===== src/rtl/vend_txn_ctrl.sv =====
// vend_txn_ctrl: sequential vending-transaction controller.
//   A UART command selects an item, and the controller shows that item's
//   price. It then adds up the inserted coins and issues a vend pulse with
//   change, or it refunds the credit on cancel or on inactivity timeout.
// Ports:
//   clk, rst            clock, synchronous active-high reset
//   din[N_ITEM]         one-hot product select switches (level)
//   rx_valid/rx_data    UART received byte strobe + data
//   coin_valid/coin_val coin acceptor strobe + value (100-won units)
//   price_out[32]       7-seg display word (byte3 tens, byte2 units, blank 0x11111111)
//   vend/vend_item      dispense pulse + one-hot item
//   change_valid/change returned amount pulse + value
//   sel_err             select command with a non-one-hot din
//   busy                transaction in progress (PAY or SHOW)
module vend_txn_ctrl #(
  parameter int                  N_ITEM      = 4,
  parameter logic [N_ITEM*8-1:0] PRICE_TABLE = {8'd25, 8'd19, 8'd15, 8'd18},
  parameter logic [7:0]          CMD_SEL     = 8'h40,
  parameter logic [7:0]          CMD_CANCEL  = 8'h43,
  parameter int                  TIMEOUT_CYC = 1000,
  parameter int                  SHOW_CYC    = 8
) (
  input  logic              clk,
  input  logic              rst,
  input  logic [N_ITEM-1:0] din,
  input  logic              rx_valid,
  input  logic [7:0]        rx_data,
  input  logic              coin_valid,
  input  logic [7:0]        coin_val,
  output logic [31:0]       price_out,
  output logic              vend,
  output logic [N_ITEM-1:0] vend_item,
  output logic              change_valid,
  output logic [7:0]        change,
  output logic              sel_err,
  output logic              busy
);
  localparam int TW = (TIMEOUT_CYC > 2) ? $clog2(TIMEOUT_CYC) : 1;
  localparam int SW = (SHOW_CYC > 2) ? $clog2(SHOW_CYC) : 1;
  localparam logic [31:0] BLANK = 32'h11111111;

  typedef enum logic [1:0] {IDLE, PAY, SHOW} state_t;

  state_t            state;
  logic [7:0]        price;
  logic [7:0]        credit;
  logic [N_ITEM-1:0] item;
  logic [TW-1:0]     timer;
  logic [SW-1:0]     show_cnt;

  logic [N_ITEM-1:0][7:0] price_tbl;
  assign price_tbl = PRICE_TABLE;

  // Price of the selected item; only meaningful when din is one-hot.
  logic [7:0] din_price;
  always_comb begin
    din_price = '0;
    for (int i = 0; i < N_ITEM; i++)
      if (din[i]) din_price = din_price | price_tbl[i];
  end

  logic din_onehot;
  assign din_onehot = (din != '0) && ((din & (din - N_ITEM'(1))) == '0);

  // Credit after this cycle's coin, saturated at the 2-digit display limit.
  logic [8:0] sum;
  logic [7:0] credit_add, credit_eff;
  assign sum        = {1'b0, credit} + {1'b0, coin_val};
  assign credit_add = (sum > 9'd99) ? 8'd99 : sum[7:0];
  assign credit_eff = coin_valid ? credit_add : credit;

  logic is_sel, is_cancel, vend_hit, timeout_hit;
  assign is_sel      = rx_valid && (rx_data == CMD_SEL);
  assign is_cancel   = rx_valid && (rx_data == CMD_CANCEL);
  assign vend_hit    = coin_valid && (credit_add >= price);
  // A coin in the same cycle restarts the inactivity window.
  assign timeout_hit = !coin_valid && (timer == TW'(TIMEOUT_CYC - 1));

  function automatic logic [31:0] disp(input logic [7:0] v);
    logic [7:0] tens, units;
    tens  = v / 8'd10;
    units = v % 8'd10;
    return {tens, units, 16'h0000};
  endfunction

  always_ff @(posedge clk) begin
    if (rst) begin
      state        <= IDLE;
      price        <= '0;
      credit       <= '0;
      item         <= '0;
      timer        <= '0;
      show_cnt     <= '0;
      price_out    <= BLANK;
      vend         <= 1'b0;
      vend_item    <= '0;
      change_valid <= 1'b0;
      change       <= '0;
      sel_err      <= 1'b0;
      busy         <= 1'b0;
    end else begin
      vend         <= 1'b0;
      change_valid <= 1'b0;
      sel_err      <= 1'b0;
      case (state)
        IDLE: begin
          if (coin_valid) begin
            change_valid <= 1'b1;
            change       <= coin_val;
          end
          if (is_sel) begin
            if (din_onehot) begin
              item      <= din;
              price     <= din_price;
              credit    <= '0;
              timer     <= '0;
              price_out <= disp(din_price);
              busy      <= 1'b1;
              state     <= PAY;
            end else begin
              sel_err <= 1'b1;
            end
          end
        end
        PAY: begin
          // The coin is accounted first, so a same-cycle cancel either
          // loses to a vend or refunds the coin along with the credit.
          if (vend_hit) begin
            vend         <= 1'b1;
            vend_item    <= item;
            change_valid <= 1'b1;
            change       <= credit_add - price;
            price_out    <= disp(credit_add - price);
            credit       <= '0;
            show_cnt     <= '0;
            state        <= SHOW;
          end else if (is_cancel || timeout_hit) begin
            change_valid <= 1'b1;
            change       <= credit_eff;
            price_out    <= disp(credit_eff);
            credit       <= '0;
            show_cnt     <= '0;
            state        <= SHOW;
          end else begin
            credit <= credit_eff;
            if (coin_valid) begin
              timer     <= '0;
              price_out <= disp(price - credit_add);
            end else begin
              timer <= timer + 1'b1;
            end
          end
        end
        SHOW: begin
          if (coin_valid) begin
            change_valid <= 1'b1;
            change       <= coin_val;
          end
          if (show_cnt == SW'(SHOW_CYC - 1)) begin
            price_out <= BLANK;
            busy      <= 1'b0;
            state     <= IDLE;
          end else begin
            show_cnt <= show_cnt + 1'b1;
          end
        end
        default: state <= IDLE;
      endcase
    end
  end
endmodule


===== config.mk =====
export PLATFORM = asap7
export DESIGN_NAME = vend_txn_ctrl
export DESIGN_NICKNAME = d
export VERILOG_FILES = /design/src/rtl/vend_txn_ctrl.sv
export SDC_FILE = /design/constraint.sdc
export NUM_CORES = 1
export LEC_CHECK = 0
export BUFFER_PORTS_ARGS = -buffer_cell BUFx2_ASAP7_75t_R
export CAP_MARGIN = 20
export CELL_PAD_IN_SITES_DETAIL_PLACEMENT = 0
export CELL_PAD_IN_SITES_GLOBAL_PLACEMENT = 1
export CORE_MARGIN = 1
export CORE_UTILIZATION = 50
export CORNER = TC
export DETAILED_ROUTE_END_ITERATION = 6
export PLACE_DENSITY_LB_ADDON = 0.1
export SLEW_MARGIN = 30
export SYNTH_ARGS = -nofsm -noshare
export SYNTH_HDL_FRONTEND = slang
export SYNTH_SLANG_ARGS = --single-unit

===== constraint.sdc =====
# times in ps, capacitances in fF
create_clock -name clk -period 2930 [get_ports clk]
set_input_delay 732.5 -clock clk [delete_from_list [all_inputs] [get_ports clk]]
set_output_delay 732.5 -clock clk [all_outputs]
set_load 0.5 [all_outputs]

==> impl.org, run 1 <==
** Outcome
- The run finished with clean final reports.

** Run
- Number of max-cap violations :: 0

** Synthesis
- Register bit total from synthesis :: 57
- Largest area contributor in the synthesized netlist :: DFFHQNx1_ASAP7_75t_R
- FFs w/ async S/R, synth :: 0%
- Yosys warnings :: 1
- Distinct cell type count after synthesis :: 50
- Post-Syn Area :: between 70 and 80 um2
- Of the synthesized area, sequential elements account for a little under a quarter.
- Mean Syn Cell Area :: ~0.12 um2
- Post-Synthesis Cells :: 620
- Area share of the leading cell type in the synthesized netlist :: a little under a quarter
- After synthesis, the cell types taking the most area are DFFHQNx1_ASAP7_75t_R, OA211x2_ASAP7_75t_R, AO21x1_ASAP7_75t_R.
- Prevailing post-synth register cell :: DFFHQNx1_ASAP7_75t_R

** Power and ir drop
- Dividing total power by cell area gives a power density of 697 nW/um2.
- For this design the static power due to leakage is between 70 and 80 nW.
- The worst-case IR drop observed on VDD is between 0.2 and 0.3 mV.
- The design draws between 0.00005 and 0.00006 W.

** STA
- Skew final :: approximately 4.4 ps
- The number of slew-limit violations in the final report was 0.
- The count of endpoints failing hold in the final timing report is 0.
- In the final timing run, aggregate negative setup slack is 0 ps.
- Setup repair after global routing left no endpoint under its margin.
- Static timing analysis puts the maximum clock frequency at roughly 630 MHz.
- After layout, the worst path uses 54.1% of the clock period.
- Crit path time final :: 1586 ps
- The worst pin sits at a relative slew slack of 36.3%.
- For the pin with the worst max-slew slack, the measured transition is about 200 ps.
- Final Setup Violations :: 0

** Die
- 72 I/O pins were placed.
- Initial Utilization :: between 50% and 60%
- Site row count :: 44
- Die Span X :: about 14 um
- Die span in y :: approximately 14 um
- The die covers between 150 and 200 um2.
- After floorplanning, the core was sized to cover ~140 um2.

** Placement
- The congestion estimate from routability-driven global placement came to between 0.5 and 0.6.
- Port-buffer cells :: 53
- Half-perimeter wire length after detailed placement :: around 1300 um

** Drt
- After detailed routing, the number of vias per cell comes to roughly 7.6.
- Initial detailed-routing violation count :: 97
- DRT Pass-1 Iters :: 4
- DRC violation count after routing :: 0
- Detailed-route wire length :: between 1500 and 2000 um
- The routed layout has about 5,600 vias.
- Routed Antenna Nets :: 0
- After detailed routing, the average wire length per cell comes to 2.15 um.

** GRT
- GRT Total Usage :: under 10%
- Grt M4 use :: roughly 2.8%
- Via count of the first global-routing pass :: about 5,100
- GRT busiest layer :: M2
- Maximum number of pins on one net before global-route repair :: 32
- The first global-routing pass estimated 2510 um of wire.
- The total overflow left after global routing is 0.
- Global routing used a little under a quarter of the available M2 tracks.
- M3 layer usage reported by global route :: between 10% and 20%

** Finish
- The post-route netlist has 36.7% of its cells at a drive strength greater than 1.
- Inserted Diodes :: 0
- Layout fillers :: 810
- From synthesis to final layout, the design area changed by 6.74%.
- In the final design database the tool counted approximately 680 nets.

** Worst setup path
- The worst setup path is captured at a flop.
- Number of cells on the worst reg-to-reg path :: 26
- In this run the critical register-to-register path is captured at price_out[17].
- The critical path is of the in -> reg type.
- Worst Path Max Fanout :: 30
- The critical path ends at price_out[17].
- STA puts the critical path data required time at between 2000 and 3000 ps.
- In this run the register-to-register setup slack is between 1500 and 2000 ps.
- The worst setup path is launched from a primary input.
- R2r startpoint :: credit[0]
- The critical path starts at coin_val[0].
- Data arrival time of the critical path :: approximately 1600 ps

** Clocking
- CTS saw 57 sinks.
- Clock transition time at the flip-flop clock pins of the worst setup and hold paths :: between 15 and 20 ps
- Maximum clock insertion buffer count :: 2
- Clock Latency Late Sink :: between 60 and 70 ps
- TritonCTS built the clock tree.
- Setup Fix Bufs, Post-CTS :: 0
- Buffers inserted during clock tree synthesis total 9.
- Number of levels in the clock H-tree :: 3
- For this design, the CTS-stage hold fixing added 0 buffers.
- The number of gates resized after CTS was 0.
- The root buffer cell chosen for the clock tree is BUFx4_ASAP7_75t_R.

** Worst hold path
- The startpoint identified for the worst hold timing path is busy.
- The worst hold path belongs to the class reg -> reg.
## sequential cells by signal, summed over array words and instances, names as in the netlist, 3 cells and up
name / count
credit: 8
item: 4
change: 8
show_cnt: 3
timer: 10
price_out: 10
price: 4
vend_item: 4
## through the flow
step	setup WS (ps)	instance area [um2]	util, %	hold slack [ps]	std cells
finish	1344	78.5	54.6	54.0	745
global route	1307	78.5	54.6	54.4	745
CTS	1348	78.5	54.6	53.7	745
detailed placement	1283	76.6	53.3	53.7	729
global placement	1304	76.6	53.3	53.4	729
floorplan	1399	74.3	-	51.7	637
## power by group
part           leakage (nW)  total (W)  switching (W)  internal [W]
logic                  55.1  0.0000107     0.00000590    0.00000474
clock network          2.53  0.0000208     0.00000910     0.0000117
registers              12.5  0.0000233    0.000000134     0.0000231
## worst max-delay path: stages
cell                  delay, ps
BUFx2_ASAP7_75t_R            19
INVx1_ASAP7_75t_R            12
OR2x2_ASAP7_75t_R            21
FAx1_ASAP7_75t_R             24
OR2x2_ASAP7_75t_R            35
AO221x1_ASAP7_75t_R          33
AO221x2_ASAP7_75t_R          45
AO21x1_ASAP7_75t_R           44
OR2x2_ASAP7_75t_R            31
AO211x2_ASAP7_75t_R          29
NOR2x1_ASAP7_75t_R           19
INVx1_ASAP7_75t_R            16
FAx1_ASAP7_75t_R             38
INVx1_ASAP7_75t_R            29
AND2x2_ASAP7_75t_R           27
OR4x1_ASAP7_75t_R            40
AO31x2_ASAP7_75t_R           64
AOI211x1_ASAP7_75t_R         33
OAI21x1_ASAP7_75t_R          38
AOI211x1_ASAP7_75t_R         47
AOI211x1_ASAP7_75t_R         22
AO32x1_ASAP7_75t_R           54
OR5x1_ASAP7_75t_R            45
OA21x2_ASAP7_75t_R           19
AND3x1_ASAP7_75t_R           23
AO21x2_ASAP7_75t_R           34
OR3x1_ASAP7_75t_R            32
AOI221x1_ASAP7_75t_R         15
## cells by family (layout without fill, tap and decap cells)
| kind of cell | count (synthesis) | count (layout) | synth area share, % |
|---|---|---|---|
| buf+inv | 125 | 145 | 10.3 |
| xor+xnor | 32 | 32 | 7.04 |
| compound gates | 191 | 191 | 32.2 |
| fa+ha+maj | 7 | 7 | 1.55 |
| simple gates | 207 | 207 | 26.3 |
| other cells | 1 | 18 | 0.0595 |
| flops | 57 | 57 | 22.6 |
## cells in the final DEF (no fill, tap or decap), drive strengths merged, types with 18 or more instances in the layout
master	n
INV	79
BUF	66
DFFHQN	57
AO21	49
NAND2	37
AND2	37
OA211	35
OR3	35
NOR2	28
AND3	24
OA21	23
XNOR2	22
TIELO	18
## worst min path at each step
stage                       to  slack, ps  depth (start not counted)
final                     busy         54                          1
after global placement    busy         53                          1
after detailed placement  busy         54                          1
after CTS                 busy         54                          1
after floorplan           busy         52                          1
after global routing      busy         54                          1
## synthesized netlist by cell type, types with 7 or more instances
cell	count
INVx1_ASAP7_75t_R	72
DFFHQNx1_ASAP7_75t_R	57
AO21x1_ASAP7_75t_R	46
AND2x2_ASAP7_75t_R	37
NAND2x1_ASAP7_75t_R	37
BUFx2_ASAP7_75t_R	36
OA211x2_ASAP7_75t_R	35
OR3x1_ASAP7_75t_R	34
NOR2x1_ASAP7_75t_R	28
AND3x1_ASAP7_75t_R	24
OA21x2_ASAP7_75t_R	23
XNOR2x2_ASAP7_75t_R	19
OAI21x1_ASAP7_75t_R	15
OR2x2_ASAP7_75t_R	15
AOI211x1_ASAP7_75t_R	13
AOI21x1_ASAP7_75t_R	12
XOR2x2_ASAP7_75t_R	10
AND4x1_ASAP7_75t_R	7
OAI22x1_ASAP7_75t_R	7
## routing by layer
metal | vias up | wire [um]
M1 | 2197 | -
M2 | 3067 | 649
M5 | 0 | 40
M7 | - | 0
M3 | 318 | 777
M4 | 51 | 134
M6 | 0 | 0
## layout make-up
| type | count | area (um2) | share of cell area (%) |
|---|---|---|---|
| Timing Repair Buffer | 53 | 3.86 | 4.92 |
| Inverter | 76 | 3.41 | 4.34 |
| Tap cell | 88 | 2.57 | 3.27 |
| Sequential cell | 57 | 16.6 | 21.2 |
| Tie cell | 18 | 0.787 | 1.00 |
| Clock buffer | 13 | 1.75 | 2.23 |
| Multi-Input combinational cell | 437 | 49.3 | 62.8 |
| Clock inverter | 3 | 0.219 | 0.278 |
No activity file was read; power rests on OpenSTA's default activity.
==> inputs of run 2 (changes only) <==
--- a/config.mk
+++ b/config.mk
@@ -5,12 +5,13 @@
 export SDC_FILE = /design/constraint.sdc
 export NUM_CORES = 1
 export LEC_CHECK = 0
+export ABC_AREA = 1
 export BUFFER_PORTS_ARGS = -buffer_cell BUFx2_ASAP7_75t_R
 export CAP_MARGIN = 20
 export CELL_PAD_IN_SITES_DETAIL_PLACEMENT = 0
 export CELL_PAD_IN_SITES_GLOBAL_PLACEMENT = 1
 export CORE_MARGIN = 1
-export CORE_UTILIZATION = 50
+export CORE_UTILIZATION = 46
 export CORNER = TC
 export DETAILED_ROUTE_END_ITERATION = 6
 export PLACE_DENSITY_LB_ADDON = 0.1
==> constraint.sdc (replaced) <==
# times in ps, capacitances in fF
create_clock -name clk -period 1580 [get_ports clk]
set_input_delay 395 -clock clk [delete_from_list [all_inputs] [get_ports clk]]
set_output_delay 395 -clock clk [all_outputs]
set_load 0.5 [all_outputs]
==> run 2 against run 1 <==
Worst setup slack got worse by 1000 ps. Core utilization decreased by 3.1 points. Clock power is 110% higher. Die area is 8.2% higher. Final cell count up 9.9%. Sequential cell count stayed put. Non-clock buffer count unchanged. Area after synthesis is 0.79% higher. Combinational power increased by 91%. Register-to-register slack worse by 1400 ps. Critical path depth rose by 7. First-iteration DRC count down 5.2%. Critical path type unchanged. Largest cell class unchanged. Largest power group is now the clock network.
==> impl.org, run 2 <==
** Outcome
- The flow ran to the end, and the final reports show no timing, DRC or antenna violations.

** Worst setup path
- In this run the critical register-to-register path is launched from credit[0].
- The worst setup path is launched from a primary input.
- Reg-to-reg critical path endpoint :: price_out[17]
- Worst Path Max Fanout :: 15
- Worst path most repeated cell :: AOI21x1_ASAP7_75t_R
- The worst register-to-register path has a depth of 35.
- Slowest CP cell :: OAI21x1_ASAP7_75t_R
- Critical Path End Type :: flop
- The largest single stage delay on the critical path is between 80 and 90 ps.
- For the worst setup path, the data required time is roughly 1600 ps.
- Data arrival time of the critical path :: roughly 1300 ps
- Setup slack of the most critical reg-to-reg path :: 605 ps
- Setup Crit Path Kind :: in -> reg

** Clocking
- Hold repair after CTS inserted 0 buffers.
- The later pin in the worst-skew pair is clocked with a latency of 64 ps.
- Number of levels in the clock H-tree :: 3
- Maximum clock insertion buffer count :: 2
- Setup Fix Bufs, Post-CTS :: 0
- Clock tree synthesis selected as its root buffer the cell BUFx4_ASAP7_75t_R.
- Clock-pin slew was measured on the worst setup and hold paths at 21 ps.
- The number of gates resized after CTS was 0.
- TritonCTS clock tree :: built
- Number of buffers created by CTS :: 9
- CTS sink cnt :: 57

** Synthesis
- Post-Synthesis Cells :: just under 700
- Register bit total from synthesis :: between 50 and 60
- FFs w/ async S/R, synth :: 0%
- Ranked by instance count, the synthesized netlist is headed by INVx1_ASAP7_75t_R, NAND2x1_ASAP7_75t_R, DFFHQNx1_ASAP7_75t_R.
- Sequential share of the synthesized area :: between 20 and 25%
- Distinct cell type count after synthesis :: 45
- Library cell with the highest instance count after synthesis :: INVx1_ASAP7_75t_R
- The largest total area in the synthesized netlist belongs to DFFHQNx1_ASAP7_75t_R.
- For this run, the number of Yosys warnings is 1.
- Dividing the synthesized area by the synthesized cell count gives around 0.11 um2.
- The mapped netlist covers about 74 um2.
- Main area contributors after synthesis :: DFFHQNx1_ASAP7_75t_R, NAND2x1_ASAP7_75t_R, AOI21x1_ASAP7_75t_R
- For this run, the leading register cell type out of synthesis is DFFHQNx1_ASAP7_75t_R.
- In this run the biggest area consumer among cell types represents roughly 22% of the synthesized area.

** Worst hold path
- Worst hold path cell count :: 1
- Hold Path Class :: reg -> reg
- Beginning of the worst hold path :: price[3]
- The worst hold path terminates at price[3].

** Placement
- Routability-driven placement finished with a final weighted congestion of roughly 0.58.
- Half-perimeter wire length after detailed placement :: roughly 1300 um
- Port-buffer cells :: 53

** Finish
- Registers with the highest flip-flop counts :: price_out (10), timer (10)
- Number of nets in the layout :: around 750
- Area growth from synthesis to layout :: 9.08%
- In the layout the commonest cells are INVx1_ASAP7_75t_R, NAND2x1_ASAP7_75t_R, DFFHQNx1_ASAP7_75t_R.
- The layout has 901 filler cells.
- Measured on the finished design, the core utilization comes to 51.5%.
- Inserted Diodes :: 0
- In the final layout, the share of cells above drive strength 1 is 27.4%.
- Leaving out fill and tap cells, the most frequent cell in the layout is INVx1_ASAP7_75t_R.

** STA
- The routed design could run at a clock period as short as approximately 1200 ps.
- Worst slew margin relative to its limit :: between 30% and 40%
- Worst-Margin Slew :: around 200 ps
- Skew final :: between 4 and 5 ps
- Number of hold violations in the final report :: 0
- For this run, the top clock speed supported by timing is ~800 MHz.
- Fraction of the cycle the final worst path needs :: 79.0%
- TNS Setup :: 0 ps
- RSZ-0062 raised after global routing :: no
- The number of slew-limit violations in the final report was 0.
- Final Setup Violations :: 0

** Drt
- DRC violation count after routing :: 0
- DRT Pass-1 Iters :: 4
- Initial detailed-routing violation count :: between 90 and 100
- After detailed routing, the average wire length per cell comes to roughly 1.9 um.
- The routed layout has ~5,500 vias.
- Detailed-route wire length :: ~1600 um
- Routed length on M3 :: around 740 um
- Routed Antenna Nets :: 0
- In the routed layout, each cell is associated on average with a via count of 6.70.
- In the final routing, the length of wire on M2 measures approximately 650 um.
- The detailed router used layers up to and including M5.
- Summed over all nets, wire length on M4 after detailed routing comes to about 130 um.

** Power and ir drop
- Per report_power, the clock group accounts for around two fifths of the total.
- For this design the ratio of total power to cell area is between 1000 and 1500 nW/um2.
- For this design the static power due to leakage is around 73 nW.
- Net load switching power :: about 0.00003 W
- The internal portion of the total power is ~0.000077 W.
- Portion of total power attributed to sequential cells :: 39.9%
- Fraction of power spent switching nets :: 28.6%
- Across the VDD grid, the largest voltage drop is 0.501 mV.
- Per report_power, the combinational group accounts for approximately a fifth of the total.

** GRT
- GRT Total Usage :: under 10%
- The first global-routing pass estimated around 2500 um of wire.
- Via count of the first global-routing pass :: ~5,200
- After global routing the overflow that remains totals 0.
- Maximum number of pins on one net before global-route repair :: 29

** Die
- Core Region :: approximately 160 um2
- During I/O placement, the number of pins put on the boundary was 72.
- Die span in y :: 14.7 um
- The floorplan step set the die width to 14.7 um.
- The die covers ~220 um2.
- Once the floorplan was initialized, standard cells occupied a little under half of the core.
- Site row count :: 46

** Run
- Number of max-cap violations :: 0
run 2: cell types whose count changed after synthesis, sizes merged, moves of 26 or more:
cell   delta
INV      +67
NOR2     +44
NAND2    +40
AOI21    +35
OR3      -32
OA211    -27
OAI21    +26
run 2: routing by layer:
metal | up-vias | GRT usage (%)
M7 | - | 0
M6 | 0 | 0
M5 | 0 | 2.72
M4 | 45 | 2.77
M3 | 243 | 18.2
M2 | 2976 | 21.3
M1 | 2222 | -
run 2: final cells by class:
type                            instances  area, um2  area share (%)
Multi-Input combinational cell        440       48.0            59.3
Sequential cell                        57       16.6            20.5
Inverter                              143       6.72            8.31
Timing Repair Buffer                   53       3.86            4.78
Tap cell                               92       2.68            3.32
Clock buffer                           15       2.16            2.67
Tie cell                               18      0.787           0.973
Clock inverter                          1      0.102           0.126
run 2: kinds of logic (layout without fill, tap and decap cells):
family	Yosys count	in the layout	share of synthesized area (%)
DFF	57	57	22.4
AOI/OAI and AO/OA	188	188	28.5
and+or+nand+nor	228	228	30.8
other	1	18	0.0590
buffers and inverters	177	212	12.9
xor gates and xnor gates	20	20	4.36
adders and majority gates	4	4	1.00
run 2: worst max-delay path by stage:
stage	slack (ps)	end	from
after floorplan	389	price_out[17]	coin_val[0]
after global placement	289	price_out[17]	coin_val[0]
after detailed placement	270	price_out[17]	coin_val[0]
after CTS	336	price_out[17]	coin_val[0]
after global routing	291	price_out[17]	coin_val[0]
final	332	price_out[17]	coin_val[0]
run 2: worst max-delay path: cells and delay by family:
kind                     cells  cell delay [ps]
AO/OA/AOI/OAI               14              362
buffers and inverters        6              124
XOR/XNOR                     2               85
adder cells (fa/ha/maj)      2               48
AND/OR/NAND/NOR             11              279
run 2: power groups by stage:
stage | registers (W) | logic [W] | clock network, W
global route | 0.0000430 | 0.0000214 | 0.0000463
detailed placement | 0.0000448 | 0.0000204 | 0
CTS | 0.0000430 | 0.0000204 | 0.0000447
floorplan | 0.0000448 | 0.0000176 | 0
global placement | 0.0000448 | 0.0000202 | 0
finish | 0.0000430 | 0.0000204 | 0.0000443
run 2: stage by stage:
step / area [um2] / std cells / setup WS [ps] / total power, W / hold WS [ps]
final: 80.9 / 819 / 332 / 0.000108 / 55.1
after global routing: 80.9 / 819 / 291 / 0.000111 / 56.0
after CTS: 80.9 / 819 / 336 / 0.000108 / 54.7
after detailed placement: 78.6 / 803 / 270 / 0.0000651 / 54.0
after global placement: 78.6 / 803 / 289 / 0.0000650 / 53.4
after floorplan: 74.9 / 692 / 389 / 0.0000624 / 51.4
==> inputs of run 3 (changes only) <==
--- a/config.mk
+++ b/config.mk
@@ -11,7 +11,7 @@
 export CELL_PAD_IN_SITES_DETAIL_PLACEMENT = 0
 export CELL_PAD_IN_SITES_GLOBAL_PLACEMENT = 1
 export CORE_MARGIN = 1
-export CORE_UTILIZATION = 46
+export CORE_UTILIZATION = 41
 export CORNER = TC
 export DETAILED_ROUTE_END_ITERATION = 6
 export PLACE_DENSITY_LB_ADDON = 0.1
==> constraint.sdc (replaced) <==
# times in ps, capacitances in fF
create_clock -name clk -period 1118 [get_ports clk]
set_input_delay 279.5 -clock clk [delete_from_list [all_inputs] [get_ports clk]]
set_output_delay 279.5 -clock clk [all_outputs]
set_load 0.5 [all_outputs]
==> run 3 against run 2 <==
Core utilization shrank 5.5 points. Register-to-register slack lost 390 ps. Global-route usage down 0.40 points. Die area up 10%. Final cell count grew 1.3%. Wire length is 8.4% higher. Critical path depth did not move. Clock power rose by 42%. Clock skew is 0.74 ps lower. Largest cell class unchanged. Largest power group unchanged.
==> impl.org, run 3 (same netlist as run 2, synthesis figures left out) <==
** Clocking
- Setup Fix Bufs, Post-CTS :: 0
- TritonCTS clock tree :: built
- Number of buffers created by CTS :: 9
- After clock tree synthesis, the clock-pin slew on the worst setup and hold paths is 21 ps.
- Clock Latency Late Sink :: ~64 ps
- Maximum clock insertion buffer count :: 2
- Clock tree synthesis selected as its root buffer the cell BUFx4_ASAP7_75t_R.
- Number of buffers added to fix hold violations after cts :: 0
- The clock tree synthesis step divided the H-tree into 3 levels.
- CTS sink cnt :: 57
- # resized after CTS :: 0

** Worst setup path
- Along the worst path, the maximum fanout reaches 9.
- The worst setup path is of the in -> reg kind.
- Data arrival time of the critical path :: around 1100 ps
- The worst setup path is captured at a flop.
- Together, buffers and inverters on the worst path number 5.
- Among the stages of the critical path, the cell type that occurs most often is AOI21x1_ASAP7_75t_R.
- Slowest CP cell :: OR2x2_ASAP7_75t_R
- Broken down by cell family, the worst path's largest delay share belongs to compound AO/OA/AOI/OAI gates.
- At the worst endpoint, the required time is about 1200 ps.
- CP peak stage delay :: approximately 46 ps
- STA classifies the critical path startpoint as a primary input.

** Finish
- Cells with a size suffix above 1 make up approximately 28% of the layout.
- Most common cell after layout, fill and taps aside :: INVx1_ASAP7_75t_R
- The number of antenna diodes in the final layout is 0.
- The largest registers in the layout are price_out (10), timer (10).
- Final core utilization :: 46.0%
- The library cells used most frequently in the layout, excluding fill and tap cells, are INVx1_ASAP7_75t_R, NAND2x1_ASAP7_75t_R, DFFHQNx1_ASAP7_75t_R.
- In the final design database the tool counted about 750 nets.
- From synthesis to final layout, the design area changed by 9.91%.
- Excluding fillers, the count of instances in the completed layout stands at between 800 and 900.

** Power and ir drop
- For this design the total switching power over the nets is 0.0000440 W.
- Internal power :: 0.000109 W
- Clock Power Share :: around 41%
- Power spread over the standard cell area amounts to roughly 1900 nW/um2.
- Overall Power :: 0.000153 W
- Max VDD drop :: roughly 0.67 mV
- Fraction of power spent switching nets :: 28.8%
- P_leak :: between 70 and 80 nW
- Comb pwr share :: 19.2%
- Registers are responsible for approximately 40% of the overall power.

** Drt
- Detailed-route wire length :: around 1700 um
- In the detailed route, the total length drawn on M4 is roughly 110 um.
- Vias per Instance :: 6.65
- Routed Antenna Nets :: 0
- Number of vias after detailed routing :: approximately 5,500
- Wire segments on M3 add up to 798 um in the final route.
- DRT M2 WL :: slightly above 700 um
- Dividing the detail-routed wire length by the instance count gives just over 2 um.
- For this run, the detailed router's first-pass iteration total came to 4.
- DRC violation count after routing :: 0
- For this block, the initial DRC count from the detailed router was 94.

** Die
- Die span in y :: 15.4 um
- Die footprint :: between 200 and 250 um2
- The floorplan has 49 rows.
- Die Span X :: between 15 and 20 um
- The core region is 177 um2.
- Number of placed I/O pins :: 72
- Initial Utilization :: a little over two fifths

** Placement
- Placed cell count :: roughly 800
- Timing analysis after detailed placement gives a worst setup slack of -5.84 ps.
- Port buffering added 53 buffers.
- At the end of routability-driven placement, the weighted congestion stood at around 0.58.
- The wire-length estimate of the detail-placed layout is between 1000 and 1500 um.

** Outcome
- Run status :: complete, no violations

** GRT
- Total overflow reported by the global router :: 0
- Maximum number of pins on one net before global-route repair :: 29
- The via count of the first global-routing pass was between 5,000 and 6,000.
- GRT Total Usage :: 8.85%
- Global-route wire length before repair :: roughly 2700 um

** STA
- Across the routed clock network, the largest skew measured is approximately 4.1 ps.
- Dividing the final minimum period by the clock period gives between 90% and 100%.
- Setup violations remaining at the end of the flow were counted as 0.
- Based on the critical path, the design can be clocked at up to ~940 MHz.
- Setup repair after global routing left no endpoint under its margin.
- Hold slack :: around 54 ps
- Worst-Margin Slew :: around 200 ps
- In this run the tightest slew margin relative to its limit is a little over a third.
- Crit path time final :: roughly 1100 ps
- The count of endpoints failing hold in the final timing report was 0.
- Final Max Tran Viols :: 0
- The worst path meets setup with roughly 60 ps of slack.

** Run
- Number of max-cap violations :: 0

** Worst hold path
- Hold Path Class :: reg -> reg
-- run 3: changes by cell type in the layout (fill, tap and decap cells not counted), sizes merged --
cell	delta
BUF	+5
-- run 3: layout make-up --
cell class	count	area, um2
multi-input cells	440	48.0
flip-flops and latches	57	16.6
inverters	143	6.72
tie cells	18	0.787
clock buffers	15	2.16
fillers	1003	95.7
clock inverters	1	0.102
repair buffers	58	4.30
well taps	98	2.86
-- run 3: through the flow --
step | area [um2] | TNS [ps]
floorplan | 74.9 | 0
global placement | 79.2 | 0
detailed placement | 79.2 | -5.84
CTS | 81.5 | 0
global route | 81.5 | 0
finish | 81.5 | 0
-- run 3: final timing paths --
| kind | start | to | slack, ps | depth (start not counted) |
|---|---|---|---|---|
| hold reg to reg | price[3] | price[3] | 54 | 1 |
| setup reg to reg | credit[0] | price_out[17] | 218 | 35 |
| hold / removal | price[3] | price[3] | 54 | 1 |
| setup / recovery | coin_val[0] | price_out[17] | 60 | 35 |
-- run 3: power groups by stage --
stage,clock network (W),registers (W),logic [W]
floorplan,0,0.0000633,0.0000249
global placement,0,0.0000633,0.0000292
detailed placement,0,0.0000633,0.0000293
CTS,0.0000638,0.0000608,0.0000294
global route,0.0000657,0.0000608,0.0000309
finish,0.0000627,0.0000608,0.0000293
-- run 3: metal layers --
| layer | global-route usage (%) | vias to the layer above | share of wire [%] |
|---|---|---|---|
| M1 | - | 2231 | - |
| M2 | 20.6 | 2970 | 43 |
| M3 | 17.4 | 251 | 47 |
| M4 | 2.07 | 66 | 6.5 |
| M5 | 2.78 | 0 | 3.7 |
| M6 | 0 | 0 | 0 |
| M7 | 0 | - | 0 |
-- run 3: worst register-to-register path, delay by kind of cell (launching register included) --
kind | cells | stage delay [ps]
adders and majority gates | 2 | 52
DFF | 1 | 66
xor gates and xnor gates | 2 | 86
and+or+nand+nor | 13 | 289
buffers and inverters | 5 | 109
AOI/OAI and AO/OA | 13 | 296
